$ cat config.mk
export PLATFORM = ihp-sg13g2
export DESIGN_NAME = axis_m_pkt_tx
export DESIGN_NICKNAME = d
export VERILOG_FILES = /design/src/rtl/axis_m_pkt_tx.sv
export SDC_FILE = /design/constraint.sdc
export NUM_CORES = 1
export LEC_CHECK = 0
export BUFFER_PORTS_ARGS = -buffer_cell sg13g2_buf_2
export CAP_MARGIN = 10
export CELL_PAD_IN_SITES_DETAIL_PLACEMENT = 1
export CELL_PAD_IN_SITES_GLOBAL_PLACEMENT = 1
export CORE_AREA = 30 30 215 218
export CTS_CLUSTER_DIAMETER = 120
export DETAILED_ROUTE_END_ITERATION = 7
export DIE_AREA = 0 0 245 248
export PLACE_DENSITY = 0.79
export SYNTH_ARGS = -nofsm -noshare
export SYNTH_HDL_FRONTEND = slang
export SYNTH_SLANG_ARGS = --single-unit
$ cat constraint.sdc
create_clock -name m_axis_aclk -period 1.3 [get_ports m_axis_aclk]
set_input_delay 0.195 -clock m_axis_aclk [delete_from_list [all_inputs] [get_ports m_axis_aclk]]
set_output_delay 0.195 -clock m_axis_aclk [all_outputs]
set_load 0.005 [all_outputs]
$ cat src/rtl/axis_m_pkt_tx.sv
// AXI4-Stream byte transmitter: push FIFO, registered output stage, packet counter and sticky overflow.
// Build option AXIS_TX_STORE_FWD_EN: in IDLE, hold off until a whole packet (or a full FIFO) is buffered.
module axis_m_pkt_tx #(
  parameter int DEPTH = 16,
  parameter int CNT_W = 16
) (
  input  logic             m_axis_aclk,
  input  logic             m_axis_aresetn,
  input  logic             wr_en,
  input  logic [7:0]       wr_data,
  input  logic             wr_last,
  output logic             wr_full,
  output logic             overflow,
  output logic             m_axis_tvalid,
  input  logic             m_axis_tready,
  output logic [7:0]       m_axis_tdata,
  output logic             m_axis_tlast,
  output logic             busy,
  output logic [CNT_W-1:0] pkt_count
);
  localparam int AW = $clog2(DEPTH);

  typedef enum logic {IDLE = 1'b0, SEND = 1'b1} state_t;

  state_t            state_q, state_d;
  logic [8:0]        mem [DEPTH];
  logic [AW-1:0]     wr_ptr_q, rd_ptr_q;
  logic [AW:0]       count_q, count_d;
  logic              overflow_q;
  logic              tvalid_q, tlast_q;
  logic [7:0]        tdata_q;
  logic [CNT_W-1:0]  pkt_count_q;
  logic [8:0]        head;
  logic              fifo_empty, push, load, hs, load_ok, idle_ok;

  assign wr_full    = (count_q == (AW+1)'(DEPTH));
  assign fifo_empty = (count_q == '0);
  assign head       = mem[rd_ptr_q];
  assign push       = wr_en & ~wr_full;
  assign hs         = tvalid_q & m_axis_tready;
  assign load       = ~fifo_empty & (~tvalid_q | m_axis_tready) & load_ok;

`ifdef AXIS_TX_STORE_FWD_EN
  logic [AW:0] pkts_stored_q, pkts_stored_d;

  always_comb begin
    pkts_stored_d = pkts_stored_q;
    case ({push & wr_last, load & head[8]})
      2'b10:   pkts_stored_d = pkts_stored_q + 1'b1;
      2'b01:   pkts_stored_d = pkts_stored_q - 1'b1;
      default: pkts_stored_d = pkts_stored_q;
    endcase
  end

  always_ff @(posedge m_axis_aclk or negedge m_axis_aresetn) begin
    if (!m_axis_aresetn) pkts_stored_q <= '0;
    else                 pkts_stored_q <= pkts_stored_d;
  end

  // A packet longer than the FIFO can never be complete in it, so a full FIFO also releases IDLE.
  assign idle_ok = (pkts_stored_q != '0) | wr_full;
`else
  assign idle_ok = 1'b1;
`endif

  always_comb begin
    load_ok = idle_ok;
    if (state_q == SEND) load_ok = 1'b1;
  end

  always_comb begin
    count_d = count_q;
    case ({push, load})
      2'b10:   count_d = count_q + 1'b1;
      2'b01:   count_d = count_q - 1'b1;
      default: count_d = count_q;
    endcase
  end

  always_comb begin
    state_d = state_q;
    busy    = (state_q == SEND);
    case (state_q)
      IDLE: if (load) state_d = SEND;
      SEND: if (hs && tlast_q && !load) state_d = IDLE;
      default: state_d = IDLE;
    endcase
  end

  // Storage array carries no reset so it can map onto block RAM.
  always_ff @(posedge m_axis_aclk) begin
    if (push) mem[wr_ptr_q] <= {wr_last, wr_data};
  end

  always_ff @(posedge m_axis_aclk or negedge m_axis_aresetn) begin
    if (!m_axis_aresetn) begin
      state_q     <= IDLE;
      wr_ptr_q    <= '0;
      rd_ptr_q    <= '0;
      count_q     <= '0;
      overflow_q  <= 1'b0;
      tvalid_q    <= 1'b0;
      tdata_q     <= 8'h00;
      tlast_q     <= 1'b0;
      pkt_count_q <= '0;
    end else begin
      state_q <= state_d;
      count_q <= count_d;
      if (push) wr_ptr_q <= wr_ptr_q + 1'b1;
      if (wr_en && wr_full) overflow_q <= 1'b1;
      if (load) begin
        rd_ptr_q <= rd_ptr_q + 1'b1;
        tvalid_q <= 1'b1;
        tdata_q  <= head[7:0];
        tlast_q  <= head[8];
      end else if (hs) begin
        tvalid_q <= 1'b0;
      end
      if (hs && tlast_q) pkt_count_q <= pkt_count_q + 1'b1;
    end
  end

  assign overflow      = overflow_q;
  assign m_axis_tvalid = tvalid_q;
  assign m_axis_tdata  = tdata_q;
  assign m_axis_tlast  = tlast_q;
  assign pkt_count     = pkt_count_q;
endmodule

==> out/summary.txt, run 1 <==
share of cells above drive strength 1: 0.164
first drt pass iteration count: 4
multiplexer share of the synthesized area: 0.292
actual slew at the worst max-slew pin: 0.429 ns
die area: 60800 µm²
Yosys cell types: 33
area grow syn2layout: 21.9%
CTS tree: built
Starting Density: 0.455
Synth Register Bits: 185
unrepaired setup endpoints after global routing: yes
CTS H-tree depth: 5
compound-cell area share of the yosys netlist: 0.0109
Leak Pwr: 1020 nW
row count: 49
Clock Latency Late Sink: 0.37 ns
n_diodes: 0
Finished Cell Area: 18900 µm²
crit path cell chain: or4_1, buf_2, nor2_2, buf_2
DR WL Metal3: 13200 µm
clock skew: 0.00598 ns
io pins: 42
wl on Metal2: 16700 µm
status: complete, but fails checks
Root Buffer: buf_8
Well Taps: 0
WP data arrival: 1.08 ns
fmax: 786 MHz
DRT iter0 DRCs: 248
CP most frequent cell: buf_2
Final setup viols: 0
Period minus WS final: 1.27 ns
GR Util All Layers: 0.0668
Antenna Nets Post-Route: 0
vias in the first global route: 5796
Worst path max stage delay: 0.23 ns
Worst setup EP type: output pin
syn_area_per_cell: 27.5 µm²
Final Hold Viols: 0
Pins Over Slew Limit: 0
Port Buf Inserts: 41
Max rail drop VDD: 11.5 mV
first-pass GRT wire length: 46100 µm
Die Wd: 245 µm
hold path startpoint: wr_last
Metal4 WL: 789 µm
Reg clk slew, reported paths: 0.03 ns
post-DR wirelength/cell: 36.2 µm
failing checks: fanout limit
DRC: 0
gr ovfl total: 0
Max-slew headroom: 0.829
post-synthesis sequential area ratio: 0.584
DIE HEIGHT: 248 µm
yosys warns: 1
largest family of logic cells by synthesized area: multiplexers
initial antenna violation count: 0
Post-Syn Instances: 564
vias per std cell: 6.21
critical path required time: 1.11 ns
CP Max Fanout: 4
critical path launch point type: register
largest net degree at the start of global routing: 17
max-fanout violation count: 1
worst min path class: in -> reg
post-synthesis simple-gate area fraction: 0.0456
Max Cap Viol: 0
PD cells: 1260 nW/µm²
Final period util: 0.978
synthesized area: 15500 µm²
CTS Buf Count: 49
total power: 23.9 mW
Nets: 855
routability cong.: 0.513
Routed WL: 30700 µm
final core utilization: 0.554
Core Region: 34100 µm²
Sink Count: 185
Bufs on Longest Clock Path: 3
critical path launch point: count_q[1]
Worst R2R Start: count_q[3]
Post-DP HPWL: 22400 µm
XOR/XNOR Fraction of Synth Area: 0.0253
area post-placement: 17200 µm²
critical path's slowest cell: or4_1
vias: 5262
WS Path Type: reg -> out
==> what timing repair did <==
item	in CTS	in global routing
resized for setup	4	13
setup endpoints to repair	17	73
pin swaps	1	4
hold endpoints to repair	1	0
setup buffers	3	2
hold buffers	1	0
cloned	0	0
==> path summary, 6_finish.rpt <==
check | slack, ns | cells after the start | to
setup / recovery | 0.03 | 4 | wr_full
hold / removal | 0.03 | 2 | mem[0][8]
setup reg to reg | 0.07 | 6 | mem[7][6]
hold reg to reg | 0.28 | 1 | overflow
max in group asynchronous | 0.85 | 2 | rd_ptr_q[3]
min in group asynchronous | 0.08 | 1 | wr_ptr_q[3]
==> stage by stage <==
| step | hold slack (ns) | std cells | setup slack (ns) | setup TNS [ns] |
|---|---|---|---|---|
| 6_report | 0.0334 | 847 | 0.0284 | 0 |
| 5_1_grt | 0.00425 | 847 | -0.0451 | -0.150 |
| 4_1_cts | 0.00574 | 845 | -0.00450 | -0.00450 |
| 3_5_place_dp | 0.278 | 785 | -0.0115 | -0.0689 |
| 3_3_place_gp | 0.272 | 785 | 0.0437 | 0 |
| 2_1_floorplan | 0.268 | 707 | 0.0859 | 0 |
==> cells in the final DEF, fill, tap and decap left out, types with 14 or more instances in the layout <==
cell / Yosys / final
mux2_1: 154 / 154
nand3_1: 14 / 14
tiehi: 1 / 144
buf_2: 12 / 55
buf_1: 31 / 63
mux4_1: 45 / 45
buf_8: 2 / 44
xnor2_1: 20 / 20
dfrbpq_1: 185 / 184
buf_16: 1 / 16
==> area by class of cell <==
| type | count | area (µm²) |
|---|---|---|
| sequential | 185 | 9060 |
| clock inverter | 7 | 38.1 |
| multi-input combinational | 313 | 5810 |
| tie | 144 | 1050 |
| inverter | 6 | 34.5 |
| clock buffer | 49 | 1500 |
| timing repair buffer | 143 | 1420 |
| fill | 1968 | 15200 |
==> power by group <==
group,internal [mW],total (mW),switching [mW]
clock network,3.67,5.45,1.78
registers,11.3,12.4,1.11
logic,3.81,6.05,2.25
==> sequential cells by signal, summed over array words and instances (netlist names), 4 cells and up <==
| signal | count |
|---|---|
| mem | 144 |
| pkt_count | 16 |
| m_axis_tdata | 8 |
| count_q | 5 |
| rd_ptr_q | 4 |
| wr_ptr_q | 4 |
==> worst max-delay path, delay by kind of cell (launching register included) <==
family / cells / cell delay (ns)
flops: 1 / 0.20
buf+inv: 2 / 0.20
simple gates: 2 / 0.29
==> kinds of logic after synthesis <==
kind of cell | count (synthesis)
xor+xnor | 27
mux | 200
flops | 185
other cells | 1
buf+inv | 65
compound gates | 14
simple gates | 72
==> synth_stat cells <==
library cell    n  share of area
a21o_1          3         0.0025
a21oi_1         2         0.0012
a21oi_2         2         0.0019
a221oi_1        3         0.0028
a22oi_1         2         0.0014
and2_1          2         0.0012
and4_1          6         0.0056
buf_1          31          0.014
buf_16          1         0.0029
buf_2          12         0.0070
buf_4          13          0.012
buf_8           2         0.0030
dfrbpq_1      185           0.58
inv_1           5         0.0018
inv_2           1        0.00047
mux2_1        154           0.18
mux2_2          1         0.0013
mux4_1         45           0.11
nand2_1        13         0.0061
nand2b_1        1        0.00058
nand3_1        14         0.0082
nand4_1         8         0.0056
nor2_1         11         0.0051
nor2b_1         6         0.0035
nor3_1          3         0.0018
nor3_2          2         0.0021
nor4_1          3         0.0021
nor4_2          2         0.0028
o21ai_1         2         0.0012
or4_1           1        0.00094
tiehi           1        0.00047
xnor2_1        20          0.019
xor2_1          7         0.0065
==> metal layers <==
| metal | part of all wire | vias to the layer above | track usage |
|---|---|---|---|
| Metal3 | 0.43 | 89 | 0.103 |
| Metal5 | 0 | - | 0 |
| Metal2 | 0.54 | 2500 | 0.171 |
| Metal4 | 0.026 | 0 | 0.00135 |
| Metal1 | - | 2673 | - |
Note: power is estimated with default switching activity, not from simulation.
==> inputs of run 2 (changes only) <==
Settings changed: REMOVE_ABC_BUFFERS from default to 1.
==> out/summary.txt, run 2 (synthesized netlist as in run 1, its figures left out) <==
critical path required time: 1.11 ns (about the same)
critical path launch point type: register (unchanged)
vias: 5257 (was 5262)
Biggest register: mem (unchanged)
clock skew: 0.0102 ns (was 0.00598 ns)
Final setup viols: 0 (unchanged)
DR WL Metal3: 13000 µm (was 13200 µm)
Max rail drop VDD: 16.7 mV (was 11.5 mV)
Post-DP HPWL: 21700 µm (was 22400 µm)
total power: 23.8 mW (was 23.9 mW)
most frequent cells in the layout: dfrbpq_1, mux2_1, tiehi (unchanged)
Die Wd: 245 µm (unchanged)
WS Path Type: reg -> out (unchanged)
Nets: 858 (was 855)
Clock Power Share: 0.229 (was 0.228)
Max Cap Viol: 0 (unchanged)
Comb power frac: 0.253 (about the same)
R2R cell count: 6 (unchanged)
post-DR wirelength/cell: 35.4 µm (was 36.2 µm)
CP Max Fanout: 3 (was 4)
largest net degree at the start of global routing: 17 (unchanged)
worst hold endpoint: mem[2][7] (was mem[0][8])
Core Region: 34100 µm² (unchanged)
share of cells above drive strength 1: 0.174 (was 0.164)
max-fanout violation count: 1 (unchanged)
DRC: 0 (unchanged)
die area: 60800 µm² (unchanged)
NetSw: 5.06 mW (was 5.14 mW)
r2r setup slk: 0.03 ns (was 0.07 ns)
Port Buf Inserts: 41 (unchanged)
Sw Share: 0.212 (was 0.215)
Routed WL: 30100 µm (was 30700 µm)
Leak Pwr: 1020 nW (about the same)
Well Taps: 0 (unchanged)
Sink Count: 185 (unchanged)
gr ovfl total: 0 (unchanged)
Worst R2R Start: count_q[1] (was count_q[3])
Root Buffer: buf_8 (unchanged)
final core utilization: 0.558 (was 0.554)
Setup WS pre-CTS: -0.0326 ns (was -0.0115 ns)
Final Hold Viols: 0 (unchanged)
routability cong.: 0.523 (was 0.513)
Pins Over Slew Limit: 0 (unchanged)
Starting Density: 0.455 (unchanged)
Internal: 18.8 mW (about the same)
max reg flops: 144 (unchanged)
GR Util All Layers: 0.0657 (was 0.0668)
row count: 49 (unchanged)
sequential share of power: 0.519 (about the same)
Worst setup EP type: output pin (unchanged)
Metal4 WL: 493 µm (was 789 µm)
CTS Buf Count: 49 (unchanged)
Clock Latency Late Sink: 0.38 ns (was 0.37 ns)
worst min path class: in -> reg (unchanged)
DRT iter0 DRCs: 254 (was 248)
fmax: 787 MHz (was 786 MHz)
first drt pass iteration count: 4 (unchanged)
CTS H-tree depth: 5 (unchanged)
io pins: 42 (unchanged)
failing checks: fanout limit (unchanged)
n_diodes: 0 (unchanged)
Reg clk slew, reported paths: 0.03 ns (about the same)
FF-to-FF End: count_q[0] (was mem[7][6])
DIE HEIGHT: 248 µm (unchanged)
status: complete, but fails checks (unchanged)
PD cells: 1250 nW/µm² (was 1260 nW/µm²)
vias in the first global route: 5871 (was 5796)
area grow syn2layout: 22.7% (was 21.9%)
unrepaired setup endpoints after global routing: yes (unchanged)
actual slew at the worst max-slew pin: 0.326 ns (was 0.429 ns)
Bufs on Longest Clock Path: 3 (unchanged)
CTS tree: built (unchanged)
hold path depth: 2 (unchanged)
initial antenna violation count: 0 (unchanged)
Antenna Nets Post-Route: 0 (unchanged)
wl on Metal2: 16600 µm (was 16700 µm)
Max-slew headroom: 0.870 (was 0.829)
Period minus WS final: 1.27 ns (about the same)
WP data arrival: 1.08 ns (about the same)
hold path startpoint: wr_data[7] (was wr_last)
Final WS setup: 0.0289 ns (was 0.0284 ns)
commonest non-fill, non-tap cell in the layout: dfrbpq_1 (unchanged)
Final period util: 0.978 (about the same)
first-pass GRT wire length: 45800 µm (was 46100 µm)
vias per std cell: 6.18 (was 6.21)
[run 2: cell count changes in the layout (fill, tap and decap cells not counted)]
cell      before  now
buf_2         55   50
buf_4         13   18
buf_8         44   48
dfrbpq_1     184  181
dfrbpq_2       1    4
nor2b_1        6    4
nor2b_2        0    2
and4_1         6    5
and4_2         0    1
buf_1         63   62
nor4_1         2    3
nor4_2         3    2
[run 2: worst max-delay path by stage]
stage,startpoint,endpoint,slack (ns),depth (start not counted)
2_1_floorplan,rd_ptr_q[2],m_axis_tdata[0],-0.62,3
3_3_place_gp,wr_en,mem[11][7],0.08,7
3_5_place_dp,count_q[0],mem[7][2],-0.03,6
4_1_cts,count_q[2],wr_full,0.008,4
5_1_grt,count_q[1],count_q[0],-0.03,6
6_report,count_q[1],wr_full,0.03,4
[run 2: per-stage QoR]
stage	cell area (µm²)	TNS [ns]	hold slack [ns]	cells
2_1_floorplan	15900	-7.74	0.268	648
3_3_place_gp	17300	0	0.273	783
3_5_place_dp	17300	-0.109	0.273	783
4_1_cts	18900	0	0.00866	840
5_1_grt	19000	-0.206	0.0129	850
6_report	19000	0	0.0310	850
[run 2: cell type report]
class                           instances  area [µm²]
Clock buffer                           49        1500
Timing Repair Buffer                  146        1530
Clock inverter                          7        38.1
Tie cell                              144        1050
Multi-Input combinational cell        313        5810
Fill cell                            1947       15100
Sequential cell                       185        9070
Inverter                                6        34.5
[run 2: per-layer routing]
layer,global-route usage,share of wire,vias up
Metal4,0.00114,0.016,0
Metal3,0.103,0.43,88
Metal1,-,-,2680
Metal5,0,0,-
Metal2,0.166,0.55,2489
[run 2: power groups by stage]
stage / Sequential [mW] / Combinational, mW / Clock [mW]
2_1_floorplan: 12.4 / 4.10 / 0
3_3_place_gp: 12.3 / 5.71 / 0
3_5_place_dp: 12.4 / 5.87 / 0
4_1_cts: 12.4 / 5.97 / 5.50
5_1_grt: 12.6 / 6.46 / 5.75
6_report: 12.4 / 6.02 / 5.45
[run 2: worst max-delay path, cell delays in order (launching register included)]
cell and delay [ns]:
dfrbpq_2 0.19, or4_1 0.26, buf_8 0.10, nor2_2 0.06
buf_2 0.09
[run 2: repair_timing]
item,4_1_cts,5_1_grt
hold buffers,0,1
endpoints found under the setup margin,42,53
setup buffers,1,9
pin swaps,1,4
hold endpoints to repair,0,1
resized for setup,4,17
==> inputs of run 3 (changes only) <==
Settings changed: PLACE_DENSITY 0.79 to 0.75.
==> out/summary.txt, run 3 (synthesized netlist as in run 1, its figures left out) <==
max reg flops: 144 (unchanged)
Die Wd: 245 µm (unchanged)
Post-CTS Hold Fix Bufs: 0 (unchanged)
hold path startpoint: wr_data[3] (was wr_data[7])
DRT iter0 DRCs: 208 (was 254)
Max Cap Viol: 0 (unchanged)
initial antenna violation count: 0 (unchanged)
failing checks: fanout limit (unchanged)
actual slew at the worst max-slew pin: 0.298 ns (was 0.326 ns)
Core Region: 34100 µm² (unchanged)
DIE HEIGHT: 248 µm (unchanged)
Final WS setup: 0.0414 ns (was 0.0289 ns)
Antenna Nets Post-Route: 0 (unchanged)
Bufs on Longest Clock Path: 3 (unchanged)
R2R cell count: 7 (was 6)
Port Buf Inserts: 41 (unchanged)
critical path required time: 1.11 ns (about the same)
Fin Hold WS: 0.0314 ns (was 0.0310 ns)
Leak Pwr: 1020 nW (about the same)
Starting Density: 0.455 (unchanged)
Clock Latency Late Sink: 0.38 ns (about the same)
first drt pass iteration count: 4 (unchanged)
fin cells: 849 (was 850)
FF-to-FF End: mem[13][4] (was count_q[0])
worst min path class: in -> reg (unchanged)
Worst setup EP type: output pin (unchanged)
total power: 23.7 mW (was 23.8 mW)
clock skew: 0.0107 ns (was 0.0102 ns)
Sink Count: 185 (unchanged)
CP Max Fanout: 3 (unchanged)
area post-placement: 17300 µm² (about the same)
vias in the first global route: 5942 (was 5871)
PD cells: 1250 nW/µm² (about the same)
Nets: 857 (was 858)
Setup WS pre-CTS: -0.00464 ns (was -0.0326 ns)
final core utilization: 0.557 (was 0.558)
row count: 49 (unchanged)
WS Path Type: reg -> out (unchanged)
unrepaired setup endpoints after global routing: yes (unchanged)
share of cells above drive strength 1: 0.183 (was 0.174)
CTS Buf Count: 49 (unchanged)
CTS H-tree depth: 5 (unchanged)
gr ovfl total: 0 (unchanged)
Final Hold Viols: 0 (unchanged)
Sum Neg Setup Slack: 0 ns (unchanged)
Comb power frac: 0.250 (was 0.253)
fmax: 795 MHz (was 787 MHz)
worst setup path end: wr_full (unchanged)
number of instances in the placed design: 784 (was 783)
NetSw: 4.99 mW (was 5.06 mW)
n_diodes: 0 (unchanged)
first-pass GRT wire length: 44700 µm (was 45800 µm)
largest net degree at the start of global routing: 17 (unchanged)
Well Taps: 0 (unchanged)
critical path launch point type: register (unchanged)
WP data arrival: 1.06 ns (was 1.08 ns)
commonest non-fill, non-tap cell in the layout: dfrbpq_1 (unchanged)
r2r setup slk: 0.06 ns (was 0.03 ns)
most frequent cells in the layout: dfrbpq_1, mux2_1, tiehi (unchanged)
Biggest register: mem (unchanged)
max-fanout violation count: 1 (unchanged)
Sw Share: 0.210 (was 0.212)
Clock Power Share: 0.229 (about the same)
# fillers: 1953 (was 1947)
GR Util All Layers: 0.0643 (was 0.0657)
vias: 5170 (was 5257)
Reg clk slew, reported paths: 0.03 ns (about the same)
Final setup viols: 0 (unchanged)
Pins Over Slew Limit: 0 (unchanged)
Routed WL: 29200 µm (was 30100 µm)
post-DR wirelength/cell: 34.4 µm (was 35.4 µm)
Max rail drop VDD: 11.0 mV (was 16.7 mV)
vias per std cell: 6.09 (was 6.18)
sequential share of power: 0.521 (was 0.519)
area grow syn2layout: 22.5% (was 22.7%)
CTS tree: built (unchanged)
critical path launch point: count_q[1] (unchanged)
die area: 60800 µm² (unchanged)
Root Buffer: buf_8 (unchanged)
Final period util: 0.968 (was 0.978)
Post-DP HPWL: 21500 µm (was 21700 µm)
Worst R2R Start: count_q[1] (unchanged)
Internal: 18.7 mW (was 18.8 mW)
DRC: 0 (unchanged)
Max-slew headroom: 0.881 (was 0.870)
routability cong.: 0.517 (was 0.523)
status: complete, but fails checks (unchanged)
io pins: 42 (unchanged)
Finished Cell Area: 19000 µm² (about the same)
Period minus WS final: 1.26 ns (was 1.27 ns)
## run 3: cell types whose count changed in the layout (fill, tap and decap cells not counted), moves of 2 or more
| cell | delta |
|---|---|
| dfrbpq_1 | +2 |
| buf_2 | +14 |
| buf_4 | -3 |
| dfrbpq_2 | -2 |
| buf_1 | -10 |
## run 3: worst max-delay path, stage by stage, from the launching register on
cell and delay, ns:
dfrbpq_2 0.19, or4_1 0.25, buf_8 0.10, nor2_2 0.05, buf_2 0.08
## run 3: layout make-up
class	instances	area [µm²]	area share
tie	144	1050	0.0550
clock buffer	49	1500	0.0791
timing repair buffer	145	1510	0.0792
clock inverter	7	38.1	0.00200
sequential	185	9070	0.477
multi-input combinational	313	5820	0.306
inverter	6	34.5	0.00181
## run 3: routing by layer
metal | GRT usage | routed length [µm] | vias to the layer above
Metal1 | - | - | 2681
Metal2 | 0.157 | 15800 | 2443
Metal3 | 0.106 | 13200 | 46
Metal4 | 0 | 207 | 0
Metal5 | 0 | 0 | -
## run 3: how the worst min path moves through the flow
stage	slack [ns]	to	depth (start not counted)
floorplan	0.27	pkt_count[15]	1
global placement	0.27	pkt_count[15]	1
detailed placement	0.28	overflow	1
CTS	0.007	mem[2][3]	2
global route	0.01	mem[14][8]	2
finish	0.03	mem[2][3]	2
## run 3: power groups by stage
| stage | registers, mW | clock network [mW] | logic [mW] |
|---|---|---|---|
| floorplan | 12.4 | 0 | 4.10 |
| global placement | 12.3 | 0 | 5.69 |
| detailed placement | 12.4 | 0 | 5.83 |
| CTS | 12.4 | 5.49 | 5.88 |
| global route | 12.6 | 5.72 | 6.36 |
| finish | 12.4 | 5.44 | 5.93 |
## run 3: what timing repair did
item / in CTS / in global routing
resized for setup: 2 / 25
pin swaps: 0 / 3
setup endpoints to repair: 1 / 83
setup buffers: 0 / 9
